===== src/rtl/tdm_demux4b4.sv =====
// rtl/tdm_demux4b4.sv - receiver for a 4-slot nibble TDM bus with slot-order checking
module tdm_demux4b4 #(
    parameter int WIDTH = 4,
    parameter int ERRW  = 8
) (
    input  logic             clk,
    input  logic             rst,
    input  logic [WIDTH-1:0] din,
    input  logic [1:0]       s,
    input  logic             valid,
    output logic [WIDTH-1:0] o0,
    output logic [WIDTH-1:0] o1,
    output logic [WIDTH-1:0] o2,
    output logic [WIDTH-1:0] o3,
    output logic             frame_valid,
    output logic             seq_err,
    output logic [ERRW-1:0]  err_cnt,
    output logic             busy
);

    // Expected slot; SLOT0 doubles as the idle state awaiting a frame start.
    typedef enum logic [1:0] {
        SLOT0 = 2'd0,
        SLOT1 = 2'd1,
        SLOT2 = 2'd2,
        SLOT3 = 2'd3
    } slot_t;

    slot_t            exp_slot, exp_nxt;
    logic [WIDTH-1:0] stg0, stg1, stg2;
    logic [WIDTH-1:0] stg0_nxt, stg1_nxt, stg2_nxt;
    logic [WIDTH-1:0] o0_nxt, o1_nxt, o2_nxt, o3_nxt;
    logic             fv_nxt, se_nxt;
    logic [ERRW-1:0]  cnt_nxt;

    // State, staging and output registers; reset wins over a same-edge valid.
    always_ff @(posedge clk) begin
        if (rst) begin
            exp_slot    <= SLOT0;
            stg0        <= '0;
            stg1        <= '0;
            stg2        <= '0;
            o0          <= '0;
            o1          <= '0;
            o2          <= '0;
            o3          <= '0;
            frame_valid <= 1'b0;
            seq_err     <= 1'b0;
            err_cnt     <= '0;
            busy        <= 1'b0;
        end else begin
            exp_slot    <= exp_nxt;
            stg0        <= stg0_nxt;
            stg1        <= stg1_nxt;
            stg2        <= stg2_nxt;
            o0          <= o0_nxt;
            o1          <= o1_nxt;
            o2          <= o2_nxt;
            o3          <= o3_nxt;
            frame_valid <= fv_nxt;
            seq_err     <= se_nxt;
            err_cnt     <= cnt_nxt;
            busy        <= (exp_nxt != SLOT0);
        end
    end

    // Next-state: capture in-order slots, publish on slot 3, resync or discard on order errors.
    always_comb begin
        exp_nxt  = exp_slot;
        stg0_nxt = stg0;
        stg1_nxt = stg1;
        stg2_nxt = stg2;
        o0_nxt   = o0;
        o1_nxt   = o1;
        o2_nxt   = o2;
        o3_nxt   = o3;
        fv_nxt   = 1'b0;
        se_nxt   = 1'b0;
        cnt_nxt  = err_cnt;
        if (valid) begin
            if (s == exp_slot) begin
                case (exp_slot)
                    SLOT0: begin
                        stg0_nxt = din;
                        exp_nxt  = SLOT1;
                    end
                    SLOT1: begin
                        stg1_nxt = din;
                        exp_nxt  = SLOT2;
                    end
                    SLOT2: begin
                        stg2_nxt = din;
                        exp_nxt  = SLOT3;
                    end
                    SLOT3: begin
                        o0_nxt  = stg0;
                        o1_nxt  = stg1;
                        o2_nxt  = stg2;
                        o3_nxt  = din;
                        fv_nxt  = 1'b1;
                        exp_nxt = SLOT0;
                    end
                    default: exp_nxt = SLOT0;
                endcase
            end else begin
                se_nxt = 1'b1;
                if (err_cnt != {ERRW{1'b1}}) begin
                    cnt_nxt = err_cnt + ERRW'(1);
                end
                // A stray slot 0 is taken as the start of a fresh frame.
                if (s == 2'd0) begin
                    stg0_nxt = din;
                    exp_nxt  = SLOT1;
                end else begin
                    exp_nxt = SLOT0;
                end
            end
        end
    end

endmodule


===== config.mk =====
export PLATFORM = asap7
export DESIGN_NAME = tdm_demux4b4
export DESIGN_NICKNAME = d
export VERILOG_FILES = /design/src/rtl/tdm_demux4b4.sv
export SDC_FILE = /design/constraint.sdc
export NUM_CORES = 1
export LEC_CHECK = 0
export BUFFER_PORTS_ARGS = -buffer_cell BUFx2_ASAP7_75t_R
export CAP_MARGIN = 10
export CORE_UTILIZATION = 48
export CORNER = BC
export DETAILED_ROUTE_END_ITERATION = 16
export PLACE_DENSITY = 0.72
export SYNTH_ARGS = -nofsm -noshare
export SYNTH_HDL_FRONTEND = slang
export SYNTH_SLANG_ARGS = --single-unit

===== constraint.sdc =====
# times in ps, capacitances in fF
create_clock -name clk -period 330 [get_ports clk]
set_clock_uncertainty 10 [all_clocks]
set_input_delay 33 -clock clk [delete_from_list [all_inputs] [get_ports clk]]
set_output_delay 33 -clock clk [all_outputs]
set_load 2 [all_outputs]

===== asap7_excerpts/config.mk =====
# From asap7/config.mk (excerpt)
# A value set with ?= is a default, which the design's own settings replace.
export DONT_USE_CELLS          = *x1p*_ASAP7* *xp*_ASAP7*
export DONT_USE_CELLS          += SDF* ICG*
export IO_PLACER_H             ?= M4
export IO_PLACER_V             ?= M5
export PLACE_DENSITY ?= 0.60
export MIN_ROUTING_LAYER       ?= M2
export MIN_CLK_ROUTING_LAYER   ?= M4
export MAX_ROUTING_LAYER       ?= M7

===== asap7_excerpts/tech.lef =====
# From asap7/lef/asap7_tech_1x_201209.lef (excerpt)
LAYER M1
  TYPE ROUTING ;
  DIRECTION VERTICAL ;
  PITCH 0.036 ;
  WIDTH 0.018 ;
END M1
LAYER M2
  TYPE ROUTING ;
  DIRECTION HORIZONTAL ;
  WIDTH 0.018 ;
  PITCH 0.045 0.036 ;
END M2
LAYER M3
  TYPE ROUTING ;
  DIRECTION VERTICAL ;
  PITCH 0.036 ;
  WIDTH 0.018 ;
END M3
LAYER M4
  TYPE ROUTING ;
  DIRECTION HORIZONTAL ;
  PITCH 0.048 ;
  WIDTH 0.024 ;
END M4
LAYER M5
  TYPE ROUTING ;
  DIRECTION VERTICAL ;
  PITCH 0.048 ;
  WIDTH 0.024 ;
END M5
LAYER M6
  TYPE ROUTING ;
  DIRECTION HORIZONTAL ;
  PITCH 0.064 ;
  WIDTH 0.032 ;
END M6
LAYER M7
  TYPE ROUTING ;
  DIRECTION VERTICAL ;
  PITCH 0.064 ;
  WIDTH 0.032 ;
  TYPE ROUTING ;
  DIRECTION VERTICAL ;
END M7
# From asap7/lef/asap7sc7p5t_28_R_1x_220121a.lef (excerpt)
SITE asap7sc7p5t
  CLASS CORE ;
  SIZE 0.054 BY 0.270 ;
END asap7sc7p5t

===== asap7_excerpts/setRC.tcl =====
# From asap7/setRC.tcl (excerpt)
# kohm/um and fF/um, for estimates until the routed wires are extracted.
set_layer_rc -layer M2 -resistance 4.62311E-02 -capacitance 1.84542E-01
set_layer_rc -layer M3 -resistance 3.63251E-02 -capacitance 1.53955E-01
set_layer_rc -layer M4 -resistance 2.03083E-02 -capacitance 1.89434E-01
set_layer_rc -layer M5 -resistance 1.93005E-02 -capacitance 1.71593E-01
set_layer_rc -layer M6 -resistance 1.18619E-02 -capacitance 1.76146E-01
set_layer_rc -layer M7 -resistance 1.25311E-02 -capacitance 1.47030E-01
set_wire_rc -signal -resistance 3.23151E-02 -capacitance 1.73323E-01
set_wire_rc -clock -resistance 5.13971E-02 -capacitance 1.44549E-01

===== asap7_excerpts/cells.lib =====
/* Parts of the Liberty data used for synthesis and timing (excerpt, values as in the source). It
   holds, for a selection of cell families, the type with the most total area after synthesis of run
   1. Some cells of the worst setup path after layout of run 1 are included. Some of that path's
   arcs have their delay table, with only the index points near the path's slews and loads. Of an
   arc's conditions, only those that set its delay on the path are kept. All files have the units
   and conditions of the first. Other cells, attributes and tables are omitted. */
/* asap7/lib/NLDM/asap7sc7p5t_INVBUF_RVT_FF_nldm_220122.lib.gz */
library (asap7sc7p5t_INVBUF_RVT_FF_nldm_211120) {
  delay_model : table_lookup;
  capacitive_load_unit (1,ff);
  leakage_power_unit : "1pW";
  time_unit : "1ps";
  voltage_unit : "1V";
  input_threshold_pct_fall : 50;
  input_threshold_pct_rise : 50;
  nom_temperature : 0;
  nom_voltage : 0.77;
  output_threshold_pct_fall : 50;
  output_threshold_pct_rise : 50;
  slew_lower_threshold_pct_fall : 10;
  slew_lower_threshold_pct_rise : 10;
  slew_upper_threshold_pct_fall : 90;
  slew_upper_threshold_pct_rise : 90;
  operating_conditions (PVT_0P77V_0C) {
    process : 1;
    temperature : 0;
    voltage : 0.77;
  }
  cell (INVx1_ASAP7_75t_R) {
    area : 0.04374;
    leakage_power () {
      value : 32.6162;
    }
    pin (Y) {
      direction : output;
      function : "!A";
      max_capacitance : 46.08;
    }
    pin (A) {
      direction : input;
      capacitance : 0.683716;
    }
  }
}
/* asap7/lib/NLDM/asap7sc7p5t_OA_RVT_FF_nldm_211120.lib.gz */
library (asap7sc7p5t_OA_RVT_FF_nldm_211120) {
  lu_table_template (delay_template_7x7_x1) {
    variable_1 : input_net_transition;
    variable_2 : total_output_net_capacitance;
  }
  cell (OA211x2_ASAP7_75t_R) {
    area : 0.11664;
    leakage_power () {
      value : 109.87;
    }
    pin (Y) {
      direction : output;
      function : "(A1 * B * C) + (A2 * B * C)";
      max_capacitance : 92.16;
      timing () {
        related_pin : "B";
        timing_sense : positive_unate;
        timing_type : combinational;
        when : "(A1 * A2 * C)";
        cell_fall (delay_template_7x7_x1) {
          index_1 ("10, 20");
          index_2 ("1.44, 2.88");
          values ( \
            "27.1545, 30.0301", \
            "30.2822, 33.1619" \
          );
        }
      }
    }
    pin (A1) {
      direction : input;
      capacitance : 0.541166;
    }
    pin (A2) {
      direction : input;
      capacitance : 0.570419;
    }
    pin (B) {
      direction : input;
      capacitance : 0.437017;
    }
    pin (C) {
      direction : input;
      capacitance : 0.447261;
    }
  }
}
/* asap7/lib/NLDM/asap7sc7p5t_SIMPLE_RVT_FF_nldm_211120.lib.gz */
library (asap7sc7p5t_SIMPLE_RVT_FF_nldm_250407) {
  lu_table_template (delay_template_7x7) {
    variable_1 : input_net_transition;
    variable_2 : total_output_net_capacitance;
  }
  cell (AND5x1_ASAP7_75t_R) {
    area : 0.11664;
    pin (Y) {
      direction : output;
      function : "(A * B * C * D * E)";
      max_capacitance : 368.64;
      timing () {
        related_pin : "A";
        timing_sense : positive_unate;
        timing_type : combinational;
        cell_rise (delay_template_7x7) {
          index_1 ("10, 20, 40");
          index_2 ("11.52, 23.04");
          values ( \
            "55.7626, 86.2516", \
            "58.2987, 88.7789", \
            "62.6199, 93.1174" \
          );
        }
      }
    }
    pin (A) {
      direction : input;
      capacitance : 0.565781;
    }
    pin (B) {
      direction : input;
      capacitance : 0.521039;
    }
    pin (C) {
      direction : input;
      capacitance : 0.519626;
    }
    pin (D) {
      direction : input;
      capacitance : 0.519304;
    }
    pin (E) {
      direction : input;
      capacitance : 0.560405;
    }
  }
  cell (NAND2x1_ASAP7_75t_R) {
    area : 0.08748;
    cell_leakage_power : 73.0228;
    leakage_power () {
      value : 73.0228;
    }
    pin (Y) {
      direction : output;
      function : "(!A) + (!B)";
      max_capacitance : 46.08;
      timing () {
        related_pin : "B";
        timing_sense : negative_unate;
        timing_type : combinational;
        cell_fall (delay_template_7x7) {
          index_1 ("20, 40, 80");
          index_2 ("0.72, 1.44");
          values ( \
            "7.52647, 9.95867", \
            "9.01385, 12.2779", \
            "10.4924, 14.7092" \
          );
        }
      }
    }
    pin (A) {
      direction : input;
      capacitance : 1.07898;
    }
    pin (B) {
      direction : input;
      capacitance : 1.08055;
    }
  }
}
/* asap7/lib/NLDM/asap7sc7p5t_SEQ_RVT_FF_nldm_220123.lib */
library (asap7sc7p5t_SEQ_RVT_FF_nldm_220123) {
  lu_table_template (delay_template_7x7) {
    variable_1 : input_net_transition;
    variable_2 : total_output_net_capacitance;
  }
  cell (DFFHQNx1_ASAP7_75t_R) {
    area : 0.2916;
    leakage_power () {
      value : 150.698;
    }
    pin (QN) {
      direction : output;
      function : "IQN";
      max_capacitance : 46.08;
      timing () {
        related_pin : "CLK";
        timing_sense : non_unate;
        timing_type : rising_edge;
        cell_fall (delay_template_7x7) {
          index_1 ("10, 20, 40");
          index_2 ("2.88, 5.76, 11.52");
          values ( \
            "43.095, 51.954, 66.7169", \
            "45.8049, 54.6668, 69.46", \
            "49.7248, 58.5865, 73.3693" \
          );
        }
      }
    }
    pin (CLK) {
      direction : input;
      capacitance : 0.52201;
    }
    pin (D) {
      direction : input;
      capacitance : 0.62135;
    }
    ff (IQN,IQNN) {
      clocked_on : "CLK";
      next_state : "!D";
    }
  }
}

# Cells and area after synthesis of run 1, for the excerpt's cell types
# synth_cells_by_type
cell	count	area_um2
DFFHQNx1	41	11.956
OA211x2	31	3.616
NAND2x1	25	2.187
INVx1	31	1.356
AND5x1	1	0.117
other types (22)	61	6.313
total	190	25.544

# Worst setup path after layout of run 1, arc by arc
# With extracted wires. A load is pins plus wire; the timer also models wire resistance, so a delay can differ from the table's value at that load.
# layout_path_start
path_kind	flip-flop to flip-flop
launch_clk_at_ps	38.3
# layout_path_arcs
cell	arc	edge_in_out	input_wire_delay_ps	input_transition_ps	fanout	load_fF	arc_delay_ps
DFFHQNx1	CLK to QN	rise to fall	0.0	25.8	5	3.89	49.9
INVx1	A to Y	fall to rise	0.2	30.5	3	2.52	17.5
AND5x1	A to Y	rise to rise	0.1	22.4	15	12.57	60.7
BUFx3	A to Y	rise to rise	0.7	83.8	15	13.67	34.4
NAND2x1	B to Y	rise to fall	4.8	36.7	1	0.53	7.9
OA211x2	B to Y	fall to fall	0.0	10.6	1	0.74	25.9
# layout_path_end
t_arrival_ps	240.6
t_required_ps	358.6
path_slack_ps	118.1

==> metrics, run 1 <==
status completed; Primary FF master, synth DFFHQNx1; Layout Nets 231; Worst-Margin Slew 138 ps; first-pass GRT wire length 658 um; synthesis-to-finish area growth 14.6%; hold_buf cts 1; largest net degree at the start of global routing 36; gpl congestion 0.501; Total GRT Usage 5.88%; CTS tree done; worst setup margin 118 ps; P_leak 18.2 nW; dpl ws 116 ps; worst skew pair latency 39 ps; Reg clk slew, reported paths 28 ps; chip height 9.29 um; maximum VDD drop 2.06 mV; worst reg-to-reg path cell count 5; HP Class input pin to flip-flop; Root Driver BUFx2; WL M3 171 um; ranking of synthesized cells by area DFFHQNx1 (47%), OA211x2 (14%), NAND2x1 (8.6%); M2 WL 172 um; gr ovfl total 0; combinational share of power 7.0%; Placed Area 28.6 um2; most frequent cell after synthesis DFFHQNx1; Buffers & Inverters on Critical Path 2; # port buffers 35; Slew HR 56.7%; Synth Area per Inst 0.134 um2; Vias 1,682; Setup crit end kind flip-flop; Final Instance Count excl. Fillers 275; Mapped Cells 190; Max clock buf depth 2; post-CTS setup buffer count 0; P_int 0.000232 W; Yosys top cell by area DFFHQNx1; Critical Path, Cell by Cell INVx1 -> AND5x1 -> BUFx3 -> NAND2x1 -> OA211x2; row count 26; Avg WL per Cell 1.44 um; Final setup violation count 0; share of post-route cells with drive strength above 1 39.5%; Final Total Pwr 0.000309 W; Seq/Total Area, Yosys 46.8%; RSZ-0062 raised after global routing no; total CTS buffers 5; antenna-violating nets left 0; CP required 359 ps; M4 WL 36 um; critical path data arrival time 241 ps; Resize count post-CTS 0; synth unique cells 27; Initial Util 50.3%; share of power burned in registers 62.3%; Die Wd 9.29 um; delay-heaviest family, CP simple AND/OR/NAND/NOR gates; Synth Register Bits 41; final worst path period need 212 ps; post-route cell area 29.3 um2; slowest CP cell AND5x1; CP Depth 5; hold depth 2; Slew Limit Fails 0; Placed Cells 266; total die area 86.4 um2; max cap viols 0; Switching Fraction 25.0%; core footprint 50.8 um2; Fin. Hold Viols 0; dpl hpwl 285 um; DRT iter0 DRCs 53; net count of the mapped netlist 199; H-tree levels 2; antenna cells 0; vias in the first global route 1,504; Synthesis Warnings 1; WL final 395 um; Yosys top cell area share 46.8%; Via-to-Cell Ratio 6.12; I/O pin cnt 36; fmax 4720 MHz; CP Max Fanout 15; pwr/cell area 10,600 mW/mm2; CP Class flip-flop to flip-flop; Clk network pwr share 30.7%; CP Launch Type flip-flop; synthesized area 25.5 um2; Final period util 64.2%; ys async rst share 0%; Final TNS setup 0 ps; drt pass-1 iters 2; P_sw 0.0000771 W; synth cell count leaders DFFHQNx1 (41), INVx1 (31), OA211x2 (31); slowest cell delay on critical path 61 ps; # clock sinks 41; Remaining DRCs 0
-- power groups by stage --
stage	registers, W	logic (W)	clock network [W]
5_1_grt	0.000193	0.0000228	0.000102
4_1_cts	0.000192	0.0000219	0.0000965
3_5_place_dp	0.000200	0.0000216	0
3_3_place_gp	0.000200	0.0000215	0
6_report	0.000192	0.0000218	0.0000948
2_1_floorplan	0.000200	0.0000171	0
-- state kept, by name, summed over array words and instances (netlist names) --
signal	cells
err_cnt	8
o0	4
o1	4
o2	4
o3	4
stg0	4
stg1	4
stg2	4
exp_slot	2
busy	1
frame_valid	1
seq_err	1
-- worst paths after layout --
kind / start / to / slack, ps
worst max-delay path: exp_slot[0] / o1[0] / 118
worst min-delay path: din[1] / stg0[1] / 5
worst max register to register: exp_slot[0] / o1[0] / 118
worst min register to register: err_cnt[7] / err_cnt[7] / 33
-- worst reg2reg max path, stage by stage (launching register included) --
cell      delay, ps
DFFHQNx1         50
INVx1            18
AND5x1           61
BUFx3            35
NAND2x1          13
OA211x2          26
-- layout make-up --
cell class | count | area (um2)
inverter | 32 | 1.41
clock inverter | 1 | 0.0729
fill | 282 | 21.5
timing repair buffer | 37 | 2.71
tap | 52 | 1.52
clock buffer | 7 | 0.554
multi-input combinational | 105 | 11.1
sequential | 41 | 12.0
-- placed cells by master (no fill, tap or decap), types with 2 or more instances in the layout --
cell type  count
BUFx2         42
DFFHQNx1      41
INVx1         31
OA211x2       31
NAND2x1       25
OAI21x1        8
NOR2x1         7
OR4x1          6
OR3x1          5
OR2x2          4
AND3x1         3
XOR2x2         2
AOI21x1        2
OR5x1          2
-- cell families after synthesis --
| logic type | Yosys count | share of synthesized area [%] |
|---|---|---|
| xor gates and xnor gates | 2 | 1.26 |
| and+or+nand+nor | 58 | 21.3 |
| buffers and inverters | 44 | 9.93 |
| DFF | 41 | 46.8 |
| AOI/OAI and AO/OA | 45 | 20.7 |
-- routing by layer --
metal  vias to the layer above  track usage [%]  share of wire (%)
M7                           -                0                  0
M6                           0                0                  0
M5                           0             2.01                3.8
M4                          26             2.91                9.1
M3                          96             9.95                 43
M2                         861             14.1                 44
M1                         699                -                  -
-- per-stage QoR --
stage | hold slack, ps | utilization [%]
global route | 2.60 | 57.6
detailed placement | 32.1 | 56.3
floorplan | 30.4 | -
finish | 5.06 | 57.6
global placement | 32.0 | 56.3
CTS | 4.35 | 57.6
(Power assumes the default switching activity.)
==> inputs of run 2 (changes only) <==
ABC_AREA = 1   (was not set)
PLACE_DENSITY = 0.73   (was 0.72)
clock period = 180 ps   (was 330 ps; I/O delays follow)
==> run 2 against run 1 <==
  * Die area rose by 13%
  * Critical path type unchanged
  * Highest routed layer unchanged
  * Non-clock buffer count grew 26
  * Combinational power rose to 3.4 times the previous value
  * Sequential share of layout area decreased by 7.9 points
  * Largest power group unchanged
==> metrics, run 2 <==
Synth Area per Inst 0.127 um2 (-5.5%); Slew HR 71.6% (+15 points); chip height 9.87 um (+6.2%); synth unique cells 23 (-15%); net count of the mapped netlist 243 (+22%); Final setup violation count 0 (unchanged); antenna cells 0 (unchanged); Fin. Hold Viols 0 (unchanged); Final period util 96.7% (+33 points); critical path data arrival time 191 ps (-49 ps); worst reg2reg path startpoint exp_slot[1]; ys async rst share 0% (unchanged); H-tree levels 2 (unchanged); Top reg by flops err_cnt; Seq/Total Area, Yosys 40.2% (-6.6 points); Layout Nets 305 (+32%); CP required 197 ps (-161 ps); Final Util 61.3% (+3.7 points); status completed; Reg clk slew, reported paths 27 ps (about the same); first-pass GRT wire length 821 um (+25%); WL final 481 um (+22%); HP Class input pin to flip-flop; # port buffers 35 (unchanged); most frequent cell after synthesis DFFHQNx1; total CTS buffers 5 (unchanged); fmax 5740 MHz (+22%); Primary FF master, synth DFFHQNx1; Yosys top cell area share 40.2% (-6.6 points); Synthesis Warnings 1 (unchanged); dpl hpwl 361 um (+27%); Initial Util 50.2% (about the same); DRT iter0 DRCs 36 (-32%); Setup crit end kind flip-flop; storage element area 12.0 um2 (+0.12%); maximum VDD drop 4.68 mV (+130%); Final Instance Count excl. Fillers 353 (+28%); Root Driver BUFx2; P_leak 22.9 nW (+25%); commonest cells after routing, fill and taps aside BUFx2 (52), DFFHQNx1 (40), INVx1 (39); core footprint 59.2 um2 (+17%); CP Launch Type flip-flop; Slew Limit Fails 0 (unchanged); Vias 2,020 (+20%); gr ovfl total 0 (unchanged); dpl ws 4.83 ps (-111 ps); gpl congestion 0.534 (+6.7%); Yosys top cell by area DFFHQNx1; ranking of synthesized cells by area DFFHQNx1 (40%), AOI21x1 (9.8%), NAND2x1 (6.5%); Die Wd 9.87 um (+6.2%); Remaining DRCs 0 (unchanged); synthesized area 29.7 um2 (+16%); fill cell count 350 (+24%); CTS tree done; final worst path period need 174 ps (-37.8 ps); synth cell count leaders DFFHQNx1 (41), INVx1 (39), AOI21x1 (25); Mapped Cells 234 (+23%); Max clock buf depth 2 (unchanged); Synth Register Bits 41 (unchanged); row count 28 (+7.7%); Multi-input gate area 15.2 um2 (+37%); pwr/cell area 16,500 mW/mm2 (+57%); Final Total Pwr 0.000600 W (+94%); Hold Startpoint s[1]; worst skew pair latency 40 ps (about the same); crit path launch exp_slot[1]; max reg flops 8 (unchanged); # clock sinks 41 (unchanged); Placed Cells 333 (+25%); max cap viols 0 (unchanged); Via-to-Cell Ratio 5.72 (-6.4%); CP Class flip-flop to flip-flop; Total GRT Usage 6.40% (+0.52 points); synthesis-to-finish area growth 22.0%; drt pass-1 iters 2 (unchanged); antenna-violating nets left 0 (unchanged); CP Max Fanout 17 (+2); Avg WL per Cell 1.36 um (-5.1%); most common cell after layout, fill and taps aside BUFx2; I/O pin cnt 36 (unchanged); vias in the first global route 1,969 (+31%); worst setup margin 5.86 ps (-112 ps); RSZ-0062 raised after global routing no; share of post-route cells with drive strength above 1 35.7% (-3.8 points); Worst-Margin Slew 90.9 ps (-47.6 ps); largest net degree at the start of global routing 26 (-28%); total die area 97.4 um2 (+13%)
-- run 2: cell count changes in the layout (fill, tap and decap cells not counted), sizes merged, moves of 8 or more --
| cell | previous run | this run |
|---|---|---|
| NOR2 | 8 | 26 |
| OR4 | 6 | 16 |
| INV | 33 | 44 |
| AOI21 | 2 | 25 |
| AO21 | 2 | 10 |
| OA211 | 31 | 4 |
| BUF | 44 | 70 |
| AND2 | 1 | 10 |
-- run 2: cells by family after synthesis --
kind of cell | count (synthesis) | synth area share (%)
compound gates | 54 | 20.1
simple gates | 82 | 27.4
xor+xnor | 6 | 3.24
flops | 41 | 40.2
buf+inv | 51 | 9.02
-- run 2: cell type report --
| cell class | instances | area share, % |
|---|---|---|
| tap | 56 | 4.50 |
| clock inverter | 1 | 0.201 |
| sequential | 41 | 33.0 |
| timing repair buffer | 63 | 13.7 |
| multi-input combinational | 142 | 41.8 |
| inverter | 43 | 5.34 |
| clock buffer | 7 | 1.53 |
-- run 2: final timing paths --
| path | endpoint | slack, ps | cells after the start |
|---|---|---|---|
| max reg2reg | stg1[3] | 6 | 5 |
| min reg2reg | o0[3] | 35 | 3 |
| min | exp_slot[0] | 4 | 4 |
| max | stg1[3] | 6 | 5 |
-- run 2: where the power goes --
part	switching, W	internal (W)	total [W]	leakage (nW)
combinational	0.0000458	0.0000288	0.0000746	15.7
clock	0.000114	0.0000612	0.000175	0.397
sequential	0.00000282	0.000347	0.000350	6.79
-- run 2: worst max-delay path, cell delays in order, from the launching register on --
cell and delay (ps):
DFFHQNx2 47, XOR2x2 31, NAND2x2 9, BUFx3 24
OR4x1 30, AOI21x1 9
-- run 2: per-stage QoR --
stage | hold slack [ps] | cell area [um2] | TNS (ps)
floorplan | 11.0 | 29.8 | -215
CTS | 3.02 | 36.2 | 0
detailed placement | 25.9 | 34.7 | 0
global placement | 26.2 | 34.7 | 0
global route | 2.78 | 36.3 | 0
finish | 3.98 | 36.3 | 0
-- run 2: layer usage --
metal	GRT usage [%]	up-vias	routed length [um]
M2	14.4	1043	208
M4	2.48	23	38
M3	12.4	86	220
M6	0	0	0
M7	0	-	0
M5	1.94	0	13
M1	-	868	-
-- run 2: timing repair --
action,CTS,global route
gates resized for setup,1,1
hold endpoints to repair,18,0
pin swaps,0,1
setup buffers,0,1
hold buffers,11,0
endpoints found under the setup margin,4,8
